### config.mk
export PLATFORM = ihp-sg13g2
export DESIGN_NAME = link_mux
export DESIGN_NICKNAME = d
export VERILOG_FILES = /design/src/rtl/link_mux_pkg.sv /design/src/rtl/link_mux_lock.sv /design/src/rtl/link_mux.sv
export SDC_FILE = /design/constraint.sdc
export NUM_CORES = 1
export LEC_CHECK = 0
export ABC_AREA = 1
export BUFFER_PORTS_ARGS = -buffer_cell sg13g2_buf_4
export CORE_ASPECT_RATIO = 0.7
export CORE_MARGIN = 20
export CORE_UTILIZATION = 35
export DETAILED_ROUTE_END_ITERATION = 8
export SETUP_SLACK_MARGIN = 0.5
export SLEW_MARGIN = 5
export SYNTH_ARGS = -nofsm -noshare
export SYNTH_HDL_FRONTEND = slang
export SYNTH_HIERARCHICAL = 1
export SYNTH_SLANG_ARGS = --single-unit
### constraint.sdc
create_clock -name clk -period 1.09 [get_ports clk]
set_clock_uncertainty 0.05 [all_clocks]
set_input_delay 0.0545 -clock clk [delete_from_list [all_inputs] [get_ports clk]]
set_output_delay 0.0545 -clock clk [all_outputs]
set_load 0.01 [all_outputs]
### src/rtl/link_mux_pkg.sv
`default_nettype none
// ---------------------------------------------------------------------------
// Module      : link_mux_pkg
// Description : Shared constants, flit type codes and helpers for link_mux.
// Revision    : 1.0 - initial release
// ---------------------------------------------------------------------------
package link_mux_pkg;

   // Default bus geometry
   localparam int c_dataw_default = 66;
   localparam int c_vchw_default  = 1;
   localparam int c_portw_default = 4;

   // Generic enable / disable levels
   localparam logic c_enable  = 1'b1;
   localparam logic c_disable = 1'b0;

   // Flit type field, carried in the top three data bits
   typedef enum logic [2:0] {
      FT_NONE = 3'b000,
      FT_HEAD = 3'b001,
      FT_DATA = 3'b010,
      FT_TAIL = 3'b011
   } flit_type_e;

   // Unrecognised codes behave as DATA so they never open or close a packet
   function automatic flit_type_e decode_flit_type(input logic [2:0] code);
      flit_type_e t;
      case (code)
         3'b000:  t = FT_NONE;
         3'b001:  t = FT_HEAD;
         3'b011:  t = FT_TAIL;
         default: t = FT_DATA;
      endcase
      return t;
   endfunction

endpackage
`default_nettype wire

### src/rtl/link_mux_lock.sv
`default_nettype none
// ---------------------------------------------------------------------------
// Module      : link_mux_lock
// Description : Wormhole lock FSM; picks the active source and holds it from
//               a HEAD flit until the matching TAIL flit has been forwarded.
// Revision    : 1.0 - initial release
// ---------------------------------------------------------------------------
module link_mux_lock
   import link_mux_pkg::*;
(
   input  logic       clk,
   input  logic       rst_,
   input  logic [1:0] i_sel,
   input  logic [1:0] i_valid,
   input  logic [2:0] i_type_0,
   input  logic [2:0] i_type_1,
   output logic       o_src_en,
   output logic       o_src_idx
);

   localparam logic [0:0] c_st_idle   = 1'b0;
   localparam logic [0:0] c_st_locked = 1'b1;

   logic [0:0] r_state;
   logic [0:0] w_state_nxt;
   logic       r_src;
   logic       w_src_nxt;
   logic       w_src_en;
   logic       w_src_idx;
   logic       w_chosen_valid;
   flit_type_e w_chosen_type;

   assign w_chosen_valid = w_src_en & i_valid[w_src_idx];
   assign w_chosen_type  = decode_flit_type(w_src_idx ? i_type_1 : i_type_0);

   // State register: lock state and latched source index
   always_ff @(posedge clk) begin
      if (!rst_) begin
         r_state <= c_st_idle;
         r_src   <= 1'b0;
      end else begin
         r_state <= w_state_nxt;
         r_src   <= w_src_nxt;
      end
   end

   // Next state: open on a valid HEAD, close on a valid TAIL, freeze when invalid
   always_comb begin
      w_state_nxt = r_state;
      w_src_nxt   = r_src;
      case (r_state)
         c_st_idle: begin
            if (w_chosen_valid && (w_chosen_type == FT_HEAD)) begin
               w_state_nxt = c_st_locked;
               w_src_nxt   = w_src_idx;
            end
         end
         c_st_locked: begin
            if (w_chosen_valid && (w_chosen_type == FT_TAIL)) begin
               w_state_nxt = c_st_idle;
            end
         end
         default: begin
            w_state_nxt = c_st_idle;
         end
      endcase
   end

   // Output: latched source while locked, otherwise priority select (input 0 first)
   always_comb begin
      w_src_en  = c_disable;
      w_src_idx = 1'b0;
      if (r_state == c_st_locked) begin
         w_src_en  = c_enable;
         w_src_idx = r_src;
      end else if (i_sel[0]) begin
         w_src_en  = c_enable;
         w_src_idx = 1'b0;
      end else if (i_sel[1]) begin
         w_src_en  = c_enable;
         w_src_idx = 1'b1;
      end
   end

   assign o_src_en  = w_src_en;
   assign o_src_idx = w_src_idx;

endmodule
`default_nettype wire

### src/rtl/link_mux.sv
`default_nettype none
// ---------------------------------------------------------------------------
// Module      : link_mux
// Description : Two-input wormhole flit multiplexer with registered output.
//               A packet that has started on one input owns the output until
//               its TAIL flit, independent of the select bus.
// Revision    : 1.0 - initial release
// ---------------------------------------------------------------------------
module link_mux
   import link_mux_pkg::*;
#(
   parameter int DATAW = c_dataw_default,
   parameter int VCHW  = c_vchw_default,
   parameter int PORTW = c_portw_default
) (
   input  logic             clk,
   input  logic             rst_,
   input  logic [DATAW:0]   idata_0,
   input  logic             ivalid_0,
   input  logic [VCHW:0]    ivch_0,
   input  logic [DATAW:0]   idata_1,
   input  logic             ivalid_1,
   input  logic [VCHW:0]    ivch_1,
   input  logic [PORTW:0]   sel,
   output logic [DATAW:0]   odata,
   output logic             ovalid,
   output logic [VCHW:0]    ovch
);

   logic             w_src_en;
   logic             w_src_idx;
   logic [DATAW:0]   w_mux_data;
   logic             w_mux_valid;
   logic [VCHW:0]    w_mux_vch;
   logic [DATAW:0]   r_odata;
   logic             r_ovalid;
   logic [VCHW:0]    r_ovch;

   link_mux_lock u_lock (
      .clk       (clk),
      .rst_      (rst_),
      .i_sel     (sel[1:0]),
      .i_valid   ({ivalid_1, ivalid_0}),
      .i_type_0  (idata_0[DATAW:DATAW-2]),
      .i_type_1  (idata_1[DATAW:DATAW-2]),
      .o_src_en  (w_src_en),
      .o_src_idx (w_src_idx)
   );

   // Upper select bits carry no meaning for a two-input mux
   generate
      if (PORTW >= 2) begin : g_sel_unused
         logic w_unused_sel_hi;
         assign w_unused_sel_hi = ^sel[PORTW:2];
      end
   endgenerate

   assign w_mux_data  = w_src_idx ? idata_1  : idata_0;
   assign w_mux_valid = w_src_idx ? ivalid_1 : ivalid_0;
   assign w_mux_vch   = w_src_idx ? ivch_1   : ivch_0;

   // Output register: zero when no source, hold data/vc on an invalid cycle
   always_ff @(posedge clk) begin
      if (!rst_) begin
         r_odata  <= '0;
         r_ovalid <= c_disable;
         r_ovch   <= '0;
      end else if (!w_src_en) begin
         r_odata  <= '0;
         r_ovalid <= c_disable;
         r_ovch   <= '0;
      end else if (w_mux_valid) begin
         r_odata  <= w_mux_data;
         r_ovalid <= c_enable;
         r_ovch   <= w_mux_vch;
      end else begin
         r_ovalid <= c_disable;
      end
   end

   assign odata  = r_odata;
   assign ovalid = r_ovalid;
   assign ovch   = r_ovch;

endmodule
`default_nettype wire

==> run_results.csv, run 1 <==
group,metric,value,unit
run_status,run_status,"complete, but fails checks",
run_status,violations,"negative hold slack, max-fanout violations, negative setup slack",
clocking,insertion_delay,0.29,ns
place,place_inst,1054,
critical_path,r2r_end,"odata[36]",
finish,antenna_cells,0,
finish,drive_gt1_share,43.3,%
clocking,root_buffer,"buf_8",
synth,avgSynthCellArea,12.9,um2
critical_path,crit_path_start_kind,"flip-flop",
timing,hold_viol,5,
timing,rsz0062_at_grt,"yes",
timing,tightest_slew,0.187,ns
routing,metal3WireLength,11.5,mm
place,gp_congestion,0.592,
routing,routedWlPerCell,22.1,um
global_routing,grt_use_total,8.81,%
timing,fin_hold_ws,-0.00657,ns
timing,slew_violations,0,
global_routing,grt_pass1_vias,6129,
synth,synth_top_area_share,38.3,%
global_routing,grt.overflow.total,0,
timing,max_freq,847,MHz
clocking,cts_buffer_depth,2,
synth,ys_types,19,
synth,yosysWarnings,4,
routing,drc_errors,0,
critical_path,crit_fanout,8,
synth,synth_seq_cells,72,
die,n_tap_cell,0,
hold_path,hp-class,"in2reg",
routing,routed_wl,27.6,mm
clocking,htreeDepth,4,
critical_path,worstSetupPathType,"reg2reg",
synth,yosysSeqAreaShare,38.3,%
routing,via_per_inst,4.58,
die,coreArea,25600,um2
routing,drtAntennaViolNets,0,
clocking,clkTransAtPathRegs,0.03,ns
critical_path,r2r-start,"u_lock/r_state",
finish,register_area,3650,um2
synth,synthesis.area,9200,um2
finish,syn2layout_area_growth,92.5,%
die,die_h,176,um
place,numPortBuffers,213,
routing,dr.pass1.iters,5,
run,cap_viol_max_count,0,
global_routing,antenna_found_initial,0,
power_and_ir_drop,p_leak,712,nW
global_routing,grt_pass1_wl,41.0,mm
finish,multi_input_area,4080,um2
clocking,numCtsBuffers,17,
power_and_ir_drop,power_density,566,nW/um2
synth,yosysMostFrequentCell,"nand2_1",
timing,setup_slack,-0.0909,ns
global_routing,grt_max_degree,17,
power_and_ir_drop,irDropWorstVdd,16.0,mV
finish,layout.cells.non_filler,1248,
clocking,cts.sinks,72,
synth,synth_common_cells,"nand2_1 (147), inv_1 (144), nor2_2 (141), dfrbpq_1 (72), nand3_1 (72)",
critical_path,arrival,1.31,ns
critical_path,cp.required,1.22,ns
critical_path,critPathCaptureType,"flip-flop",
critical_path,ff2ff_path_depth,11,
timing,timing.slew.headroom,92.5,%
routing,metal2Wirelength,15.7,mm
place,dp_hpwl,19.5,mm
die,ios,217,
finish,fill_cells,1192,
die,fp.dieW,234,um
routing,num_vias,5717,
routing,wl_metal4,366,um
timing,setup_viol,70,
power_and_ir_drop,power,10.0,mW
synth,synth_flop_cell,"dfrbpq_1",
die,die-area,41100,um2
critical_path,r2r_slack,-0.09,ns
critical_path,crit_end,"odata[36]",
die,start_util,36.0,%
timing,period_minus_slack,1.18,ns
timing,finalCritPeriodShare,108,%
routing,dr.first_iter.drc_count,190,
clocking,cts_tree,"built",
synth,ys_top_cells_by_area,"dfrbpq_1 (38%), nor2_2 (17%), nand2_1 (12%)",
finish,nets,1382,
synth,synth_top_cell_by_area,"dfrbpq_1",
timing,drv_fanout,1,
synth,synth_cells,713,
die,num_rows,35,
critical_path,critPathLaunch,"u_lock/r_state",
## where the power goes
part,internal (mW),switching (mW),total (mW)
registers,3.95,0.126,4.08
clock network,2.29,0.970,3.26
logic,1.66,1.03,2.69
total,7.91,2.12,10.0
## through the flow
stage	util (%)	setup TNS [ns]	area, um2	worst slack (ns)	hold WS [ns]
detailed placement	52.3	-5.95	13400	-0.323	0.181
CTS	68.0	-4.37	17400	-0.0874	-0.0225
finish	69.2	-3.75	17700	-0.0909	-0.00657
floorplan	-	0	9720	0.00264	0.0918
global route	69.2	-10.61	17700	-0.173	-0.0175
global placement	52.2	-1.54	13400	-0.0560	0.172
## per-layer routing
metal | GRT usage [%] | share of wire [%]
Metal2 | 22.7 | 57
Metal3 | 13.5 | 42
Metal4 | 0.0536 | 1.3
Metal5 | 0 | 0.018
## sequential cells by signal, summed over array words and instances, names as in the netlist
register	flops
u_lock/r_src	1
ovalid	1
ovch	2
u_lock/r_state	1
odata	67
## logic make-up after synthesis
logic type,synth area share [%]
flip-flops,38.3
other,0.158
buffers and inverters,17.4
AND/OR/NAND/NOR,37.2
AO/OA/AOI/OAI,6.90
## worst max-delay path, stage by stage (launching register included)
cell	delay [ns]
dfrbpq_2	0.19
nor2_2	0.06
nand2_2	0.06
nand2_2	0.07
buf_2	0.10
buf_4	0.12
buf_8	0.09
buf_1	0.09
nand2_1	0.06
o21ai_1	0.06
nor2_2	0.06
nor2_2	0.04
## cells in the final DEF, fill, tap and decap left out
cell type and count:
inv_1 152, inv_4 1, dfrbpq_2 70, nand3_1 72
buf_4 152, buf_8 112, buf_2 22, nand2_1 143
nor2b_1 2, o21ai_1 70, nand3b_1 2, inv_2 1
buf_1 86, nand2b_1 1, nand2_2 11, dlygate4sd3_1 105
dfrbpq_1 2, nor2b_2 2, tiehi 72, buf_16 27
nor2_2 143
## layout make-up
| cell class | count | share of cell area [%] |
|---|---|---|
| timing repair buffer | 480 | 44.1 |
| multi-input combinational | 446 | 23.0 |
| sequential | 72 | 20.6 |
| inverter | 146 | 4.53 |
| clock buffer | 24 | 4.52 |
| tie | 72 | 2.95 |
| clock inverter | 8 | 0.246 |
## timing repair
item	CTS	global route
hold endpoints to repair	68	12
setup buffers	49	8
gates resized for setup	188	18
cloned	0	0
hold buffers	102	3
setup endpoints to repair	142	142
pin swaps	11	5
## how the worst min path moves through the flow
stage | endpoint | startpoint | slack, ns | depth (start not counted)
6_report | odata[30] | idata_1[30] | -0.007 | 5
5_1_grt | odata[28] | idata_0[28] | -0.02 | 5
4_1_cts | odata[33] | idata_0[33] | -0.02 | 5
3_5_place_dp | u_lock/r_src | rst_ | 0.18 | 3
3_3_place_gp | u_lock/r_state | rst_ | 0.17 | 3
2_1_floorplan | u_lock/r_state | rst_ | 0.09 | 2
(Power assumes the default switching activity.)
==> inputs of run 2 (changes only) <==
- ABC_AREA: 1 -> unset
==> run_results.csv, run 2 <==
group,metric,value,unit
run_status,run_status,"complete, but fails checks",
run_status,violations,"negative hold slack, max-fanout violations, negative setup slack",
die,fp.dieW,214,um
power_and_ir_drop,p_int,7.48,mW
power_and_ir_drop,p_comb_share,21.9,%
place,dp_hpwl,16.7,mm
critical_path,r2r_end,"odata[11]",
clocking,clkTransAtPathRegs,0.03,ns
global_routing,grt_pass1_wl,32.4,mm
clocking,cts.sinks,72,
critical_path,cp.required,1.20,ns
timing,timing.slew.headroom,93.2,%
timing,drv_fanout,1,
die,start_util,36.5,%
finish,layout_common_cells,"buf_4 (152), buf_8 (90), buf_1 (78), tiehi (72)",
power_and_ir_drop,p_sw,1.66,mW
timing,rsz0062_at_grt,"yes",
synth,synth_flop_cell,"dfrbpq_1",
global_routing,antenna_found_initial,0,
clocking,root_buffer,"buf_8",
die,n_tap_cell,0,
synth,yosysSeqAreaShare,47.5,%
synth,synthesis.area,7420,um2
synth,synth_common_cells,"nor2_1 (74), dfrbpq_1 (72), mux2_1 (70), nor2b_1 (70), nor3_2 (40)",
timing,slew_violations,0,
finish,layout_commonest_cell,"buf_4",
routing,dr.pass1.iters,4,
synth,yosysMostFrequentCell,"nor2_1",
global_routing,grt.overflow.total,0,
finish,largest_reg_flops,67,
power_and_ir_drop,clkPwrFrac,34.2,%
critical_path,r2r-start,"u_lock/r_state",
routing,via_per_inst,4.78,
finish,drive_gt1_share,50.4,%
die,num_rows,31,
finish,fill_cells,870,
critical_path,worstSetupPathType,"reg2reg",
finish,antenna_cells,0,
routing,routedWlPerCell,25.5,um
die,coreArea,20400,um2
global_routing,grt_use_total,8.34,%
routing,num_vias,4118,
clocking,numCtsBuffers,17,
die,ios,217,
power_and_ir_drop,power,9.14,mW
finish,post-route-util,73.6,%
hold_path,min_to,"u_lock/r_src",
critical_path,ff2ff_path_depth,6,
power_and_ir_drop,p_seq_share,43.9,%
timing,hold_viol,2,
routing,wl_metal4,325,um
clocking,cts_buffer_depth,2,
place,gp_congestion,0.594,
critical_path,r2r_slack,-0.12,ns
routing,drtAntennaViolNets,0,
run,cap_viol_max_count,0,
timing,finalCritPeriodShare,111,%
power_and_ir_drop,irDropWorstVdd,12.2,mV
synth,synth_seq_cells,72,
routing,routed_wl,22.0,mm
synth,ys_types,21,
routing,drc_errors,0,
critical_path,critPathCaptureType,"flip-flop",
finish,syn2layout_area_growth,102,%
global_routing,grt_pass1_vias,4641,
place,place_inst,722,
die,die-area,34600,um2
clocking,cts_tree,"built",
synth,yosysWarnings,4,
place,numPortBuffers,213,
timing,tightest_slew,0.169,ns
finish,stdcell_area,15000,um2
clocking,insertion_delay,0.29,ns
synth,synth_top_cell_by_area,"dfrbpq_1",
power_and_ir_drop,power_density,610,nW/um2
timing,period_minus_slack,1.21,ns
synth,synth_cells,408,
routing,metal2Wirelength,11.8,mm
hold_path,hp-class,"in2reg",
timing,fin_hold_ws,-0.0394,ns
hold_path,min_from,"idata_1[65]",
routing,dr.first_iter.drc_count,166,
synth,synth_top_area_share,47.5,%
critical_path,crit_path_start_kind,"flip-flop",
synth,avgSynthCellArea,18.2,um2
global_routing,grt_max_degree,17,
synth,ys_top_cells_by_area,"dfrbpq_1 (48%), mux2_1 (17%), nor3_2 (8.8%)",
critical_path,arrival,1.32,ns
critical_path,crit_fanout,6,
timing,setup_viol,68,
finish,nets,1002,
power_and_ir_drop,p_leak,527,nW
power_and_ir_drop,switching_share,18.2,%
place,place_area,11500,um2
timing,max_freq,828,MHz
routing,metal3WireLength,9.83,mm
clocking,htreeDepth,4,
hold_path,hold_depth,4,
timing,setup_slack,-0.118,ns
finish,layout.cells.non_filler,861,
die,die_h,162,um
==> run 2: how the worst max path moves through the flow <==
stage	start	endpoint	slack (ns)
floorplan	u_lock/r_state	odata[23]	-0.04
global placement	sel[0]	odata[36]	-0.14
detailed placement	sel[0]	odata[9]	-0.19
CTS	u_lock/r_state	odata[16]	-0.13
global route	u_lock/r_state	odata[8]	-0.21
finish	u_lock/r_state	odata[11]	-0.12
==> run 2: layer usage <==
layer | global-route usage, % | part of all wire, %
Metal2 | 20.2 | 54
Metal3 | 13.8 | 45
Metal4 | 0.0901 | 1.5
Metal5 | 0 | 0
==> run 2: final cells by class <==
cell class | count | area, um2 | area share, %
flip-flops and latches | 72 | 3650 | 24.4
inverters | 6 | 32.7 | 0.218
multi-input cells | 297 | 3690 | 24.7
tie cells | 72 | 523 | 3.49
clock inverters | 8 | 43.5 | 0.291
clock buffers | 17 | 749 | 5.00
repair buffers | 389 | 6280 | 41.9
==> run 2: cells by family (layout without fill, tap and decap cells) <==
logic type,count (synthesis),after routing,share of synthesized area (%)
simple gates,221,221,29.2
flops,72,72,47.5
mux,71,71,17.4
buf+inv,37,420,4.96
compound gates,5,5,0.708
other cells,2,72,0.196
==> run 2: critical path, stage by stage, from the launching register on <==
cell and delay (ns):
dfrbpq_2 0.19, o21ai_1 0.15, mux2_2 0.31, buf_8 0.12
buf_2 0.09, nor2b_2 0.09, nor3_2 0.08
==> run 2: what timing repair did <==
item | CTS | global route
hold buffers | 41 | 6
resized for setup | 165 | 64
hold endpoints to repair | 22 | 7
pin swaps | 2 | 5
endpoints found under the setup margin | 142 | 142
setup buffers | 45 | 22
==> run 2: power by group through the flow <==
stage / combinational, mW / sequential [mW] / clock [mW]
global route: 2.14 / 4.03 / 3.28
finish: 2.01 / 4.01 / 3.12
CTS: 1.82 / 4.01 / 3.17
floorplan: 0.632 / 3.96 / 0
global placement: 1.40 / 3.94 / 0
detailed placement: 1.41 / 3.95 / 0
==> run 2: through the flow <==
stage	TNS [ns]	setup WS [ns]
after detailed placement	-8.64	-0.193
after CTS	-6.68	-0.126
after global routing	-10.59	-0.211
final	-5.86	-0.118
after global placement	-7.40	-0.139
after floorplan	-2.56	-0.0437
==> inputs of run 3 (changes only) <==
- CAP_MARGIN: unset -> 5
- CORE_UTILIZATION: 35 -> 44
- PLACE_DENSITY: unset -> 0.79
==> run_results.csv, run 3 (synthesis results as in run 2) <==
group,metric,value,unit
run_status,run_status,"complete, but fails checks",
run_status,violations,"negative hold slack, max-fanout violations, negative setup slack",
timing,max_freq,781,MHz
global_routing,grt_use_total,10.7,%
die,coreArea,16400,um2
routing,drtAntennaViolNets,0,
finish,layout_common_cells,"buf_4 (147), buf_8 (92), buf_1 (92), tiehi (72), dfrbpq_2 (71)",
timing,setup_viol,70,
power_and_ir_drop,power_density,624,nW/um2
timing,fin_hold_ws,-0.00227,ns
clocking,insertion_delay,0.29,ns
clocking,clkTransAtPathRegs,0.03,ns
clocking,htreeDepth,4,
routing,num_vias,4888,
global_routing,grt.overflow.total,0,
timing,rsz0062_at_grt,"yes",
global_routing,antenna_found_initial,0,
timing,drv_fanout,1,
finish,drive_gt1_share,54.5,%
finish,nets,1009,
finish,register_area,3660,um2
power_and_ir_drop,irDropWorstVdd,8.17,mV
finish,post-route-util,93.1,%
routing,via_per_inst,5.63,
critical_path,critPathCaptureType,"flip-flop",
place,numPortBuffers,213,
finish,fill_cells,376,
die,start_util,45.2,%
critical_path,crit_path_start_kind,"flip-flop",
die,num_rows,28,
routing,routedWlPerCell,34.7,um
clocking,root_buffer,"buf_8",
die,ios,217,
place,pre_cts_ws,-0.147,ns
die,die_h,149,um
run,cap_viol_max_count,0,
clocking,cts_tree,"built",
hold_path,min_from,"idata_0[48]",
finish,layout_commonest_cell,"buf_4",
timing,timing.slew.headroom,91.5,%
timing,hold_viol,1,
die,die-area,29000,um2
power_and_ir_drop,p_leak,300,nW
critical_path,r2r_slack,-0.19,ns
place,gp_congestion,0.634,
critical_path,r2r-start,"u_lock/r_state",
critical_path,worstSetupPathType,"reg2reg",
routing,dr.pass1.iters,4,
die,n_tap_cell,0,
finish,antenna_cells,0,
timing,slew_violations,0,
hold_path,hold_depth,4,
timing,period_minus_slack,1.28,ns
critical_path,ff2ff_path_depth,7,
timing,tightest_slew,0.213,ns
routing,drc_errors,0,
clocking,cts.sinks,72,
critical_path,r2r_end,"odata[63]",
clocking,numCtsBuffers,17,
routing,routed_wl,30.1,mm
timing,setup_slack,-0.190,ns
routing,dr.first_iter.drc_count,388,
global_routing,grt_max_degree,17,
global_routing,grt_pass1_vias,4623,
finish,largest_reg_flops,67,
die,fp.dieW,195,um
timing,finalCritPeriodShare,117,%
finish,syn2layout_area_growth,106,%
critical_path,cp.required,1.17,ns
finish,multi_input_area,3820,um2
global_routing,grt_pass1_wl,34.7,mm
hold_path,min_to,"odata[48]",
hold_path,hp-class,"in2reg",
clocking,cts_buffer_depth,2,
place,dp_hpwl,16.6,mm
critical_path,arrival,1.36,ns
critical_path,crit_fanout,8,
run 3: changes by cell type in the layout (fill, tap and decap cells not counted), moves of 7 or more:
cell	change
buf_2	+7
nor3_2	+8
dlygate4sd3_1	-18
nor2b_2	+14
nor2b_1	-14
buf_1	+14
buf_16	+7
nor3_1	-8
run 3: cell type report:
| cell class | count | area share (%) |
|---|---|---|
| multi-input combinational | 297 | 25.0 |
| timing repair buffer | 396 | 42.2 |
| inverter | 6 | 0.214 |
| clock inverter | 8 | 0.285 |
| clock buffer | 17 | 4.91 |
| tie | 72 | 3.42 |
| sequential | 72 | 23.9 |
run 3: per-layer routing:
metal / vias to the layer above / GRT usage, % / wire length (um)
Metal1: 2265 / - / -
Metal2: 2392 / 27.8 / 16500
Metal3: 225 / 16.3 / 11800
Metal4: 6 / 0.221 / 1830
Metal5: - / 0 / 26
run 3: worst max-delay path, stage by stage, from the launching register on:
cell      delay [ns]
dfrbpq_2        0.19
o21ai_1         0.15
mux2_2          0.24
buf_8           0.10
buf_8           0.09
buf_16          0.08
nor2b_1         0.07
nor3_1          0.15
run 3: report_power, final:
part / internal (mW) / switching (mW)
Clock: 2.22 / 1.05
Sequential: 3.90 / 0.126
Combinational: 1.44 / 0.807
Total: 7.55 / 1.98
run 3: stage by stage:
stage	total power, mW	area [um2]	std cells	setup TNS, ns
5_1_grt	9.76	15300	868	-9.51
3_3_place_gp	5.32	11400	724	-4.94
3_5_place_dp	5.35	11400	724	-7.70
4_1_cts	8.95	14000	831	-4.73
2_1_floorplan	4.60	7970	478	-2.56
6_report	9.53	15300	868	-7.03
run 3: how the worst max path moves through the flow:
stage | start | end | slack (ns) | depth (start not counted)
final | u_lock/r_state | odata[63] | -0.19 | 7
after global routing | u_lock/r_state | odata[63] | -0.26 | 7
after CTS | u_lock/r_state | odata[1] | -0.10 | 7
after detailed placement | sel[0] | odata[43] | -0.15 | 9
after global placement | sel[0] | odata[42] | -0.10 | 9
after floorplan | u_lock/r_state | odata[23] | -0.04 | 7
run 3: what timing repair did:
| action | in CTS | in global routing |
|---|---|---|
| hold buffers | 29 | 0 |
| endpoints found under the hold margin | 16 | 0 |
| pin swaps | 0 | 12 |
| resized for setup | 153 | 130 |
| setup buffers | 53 | 37 |
| endpoints found under the setup margin | 142 | 142 |
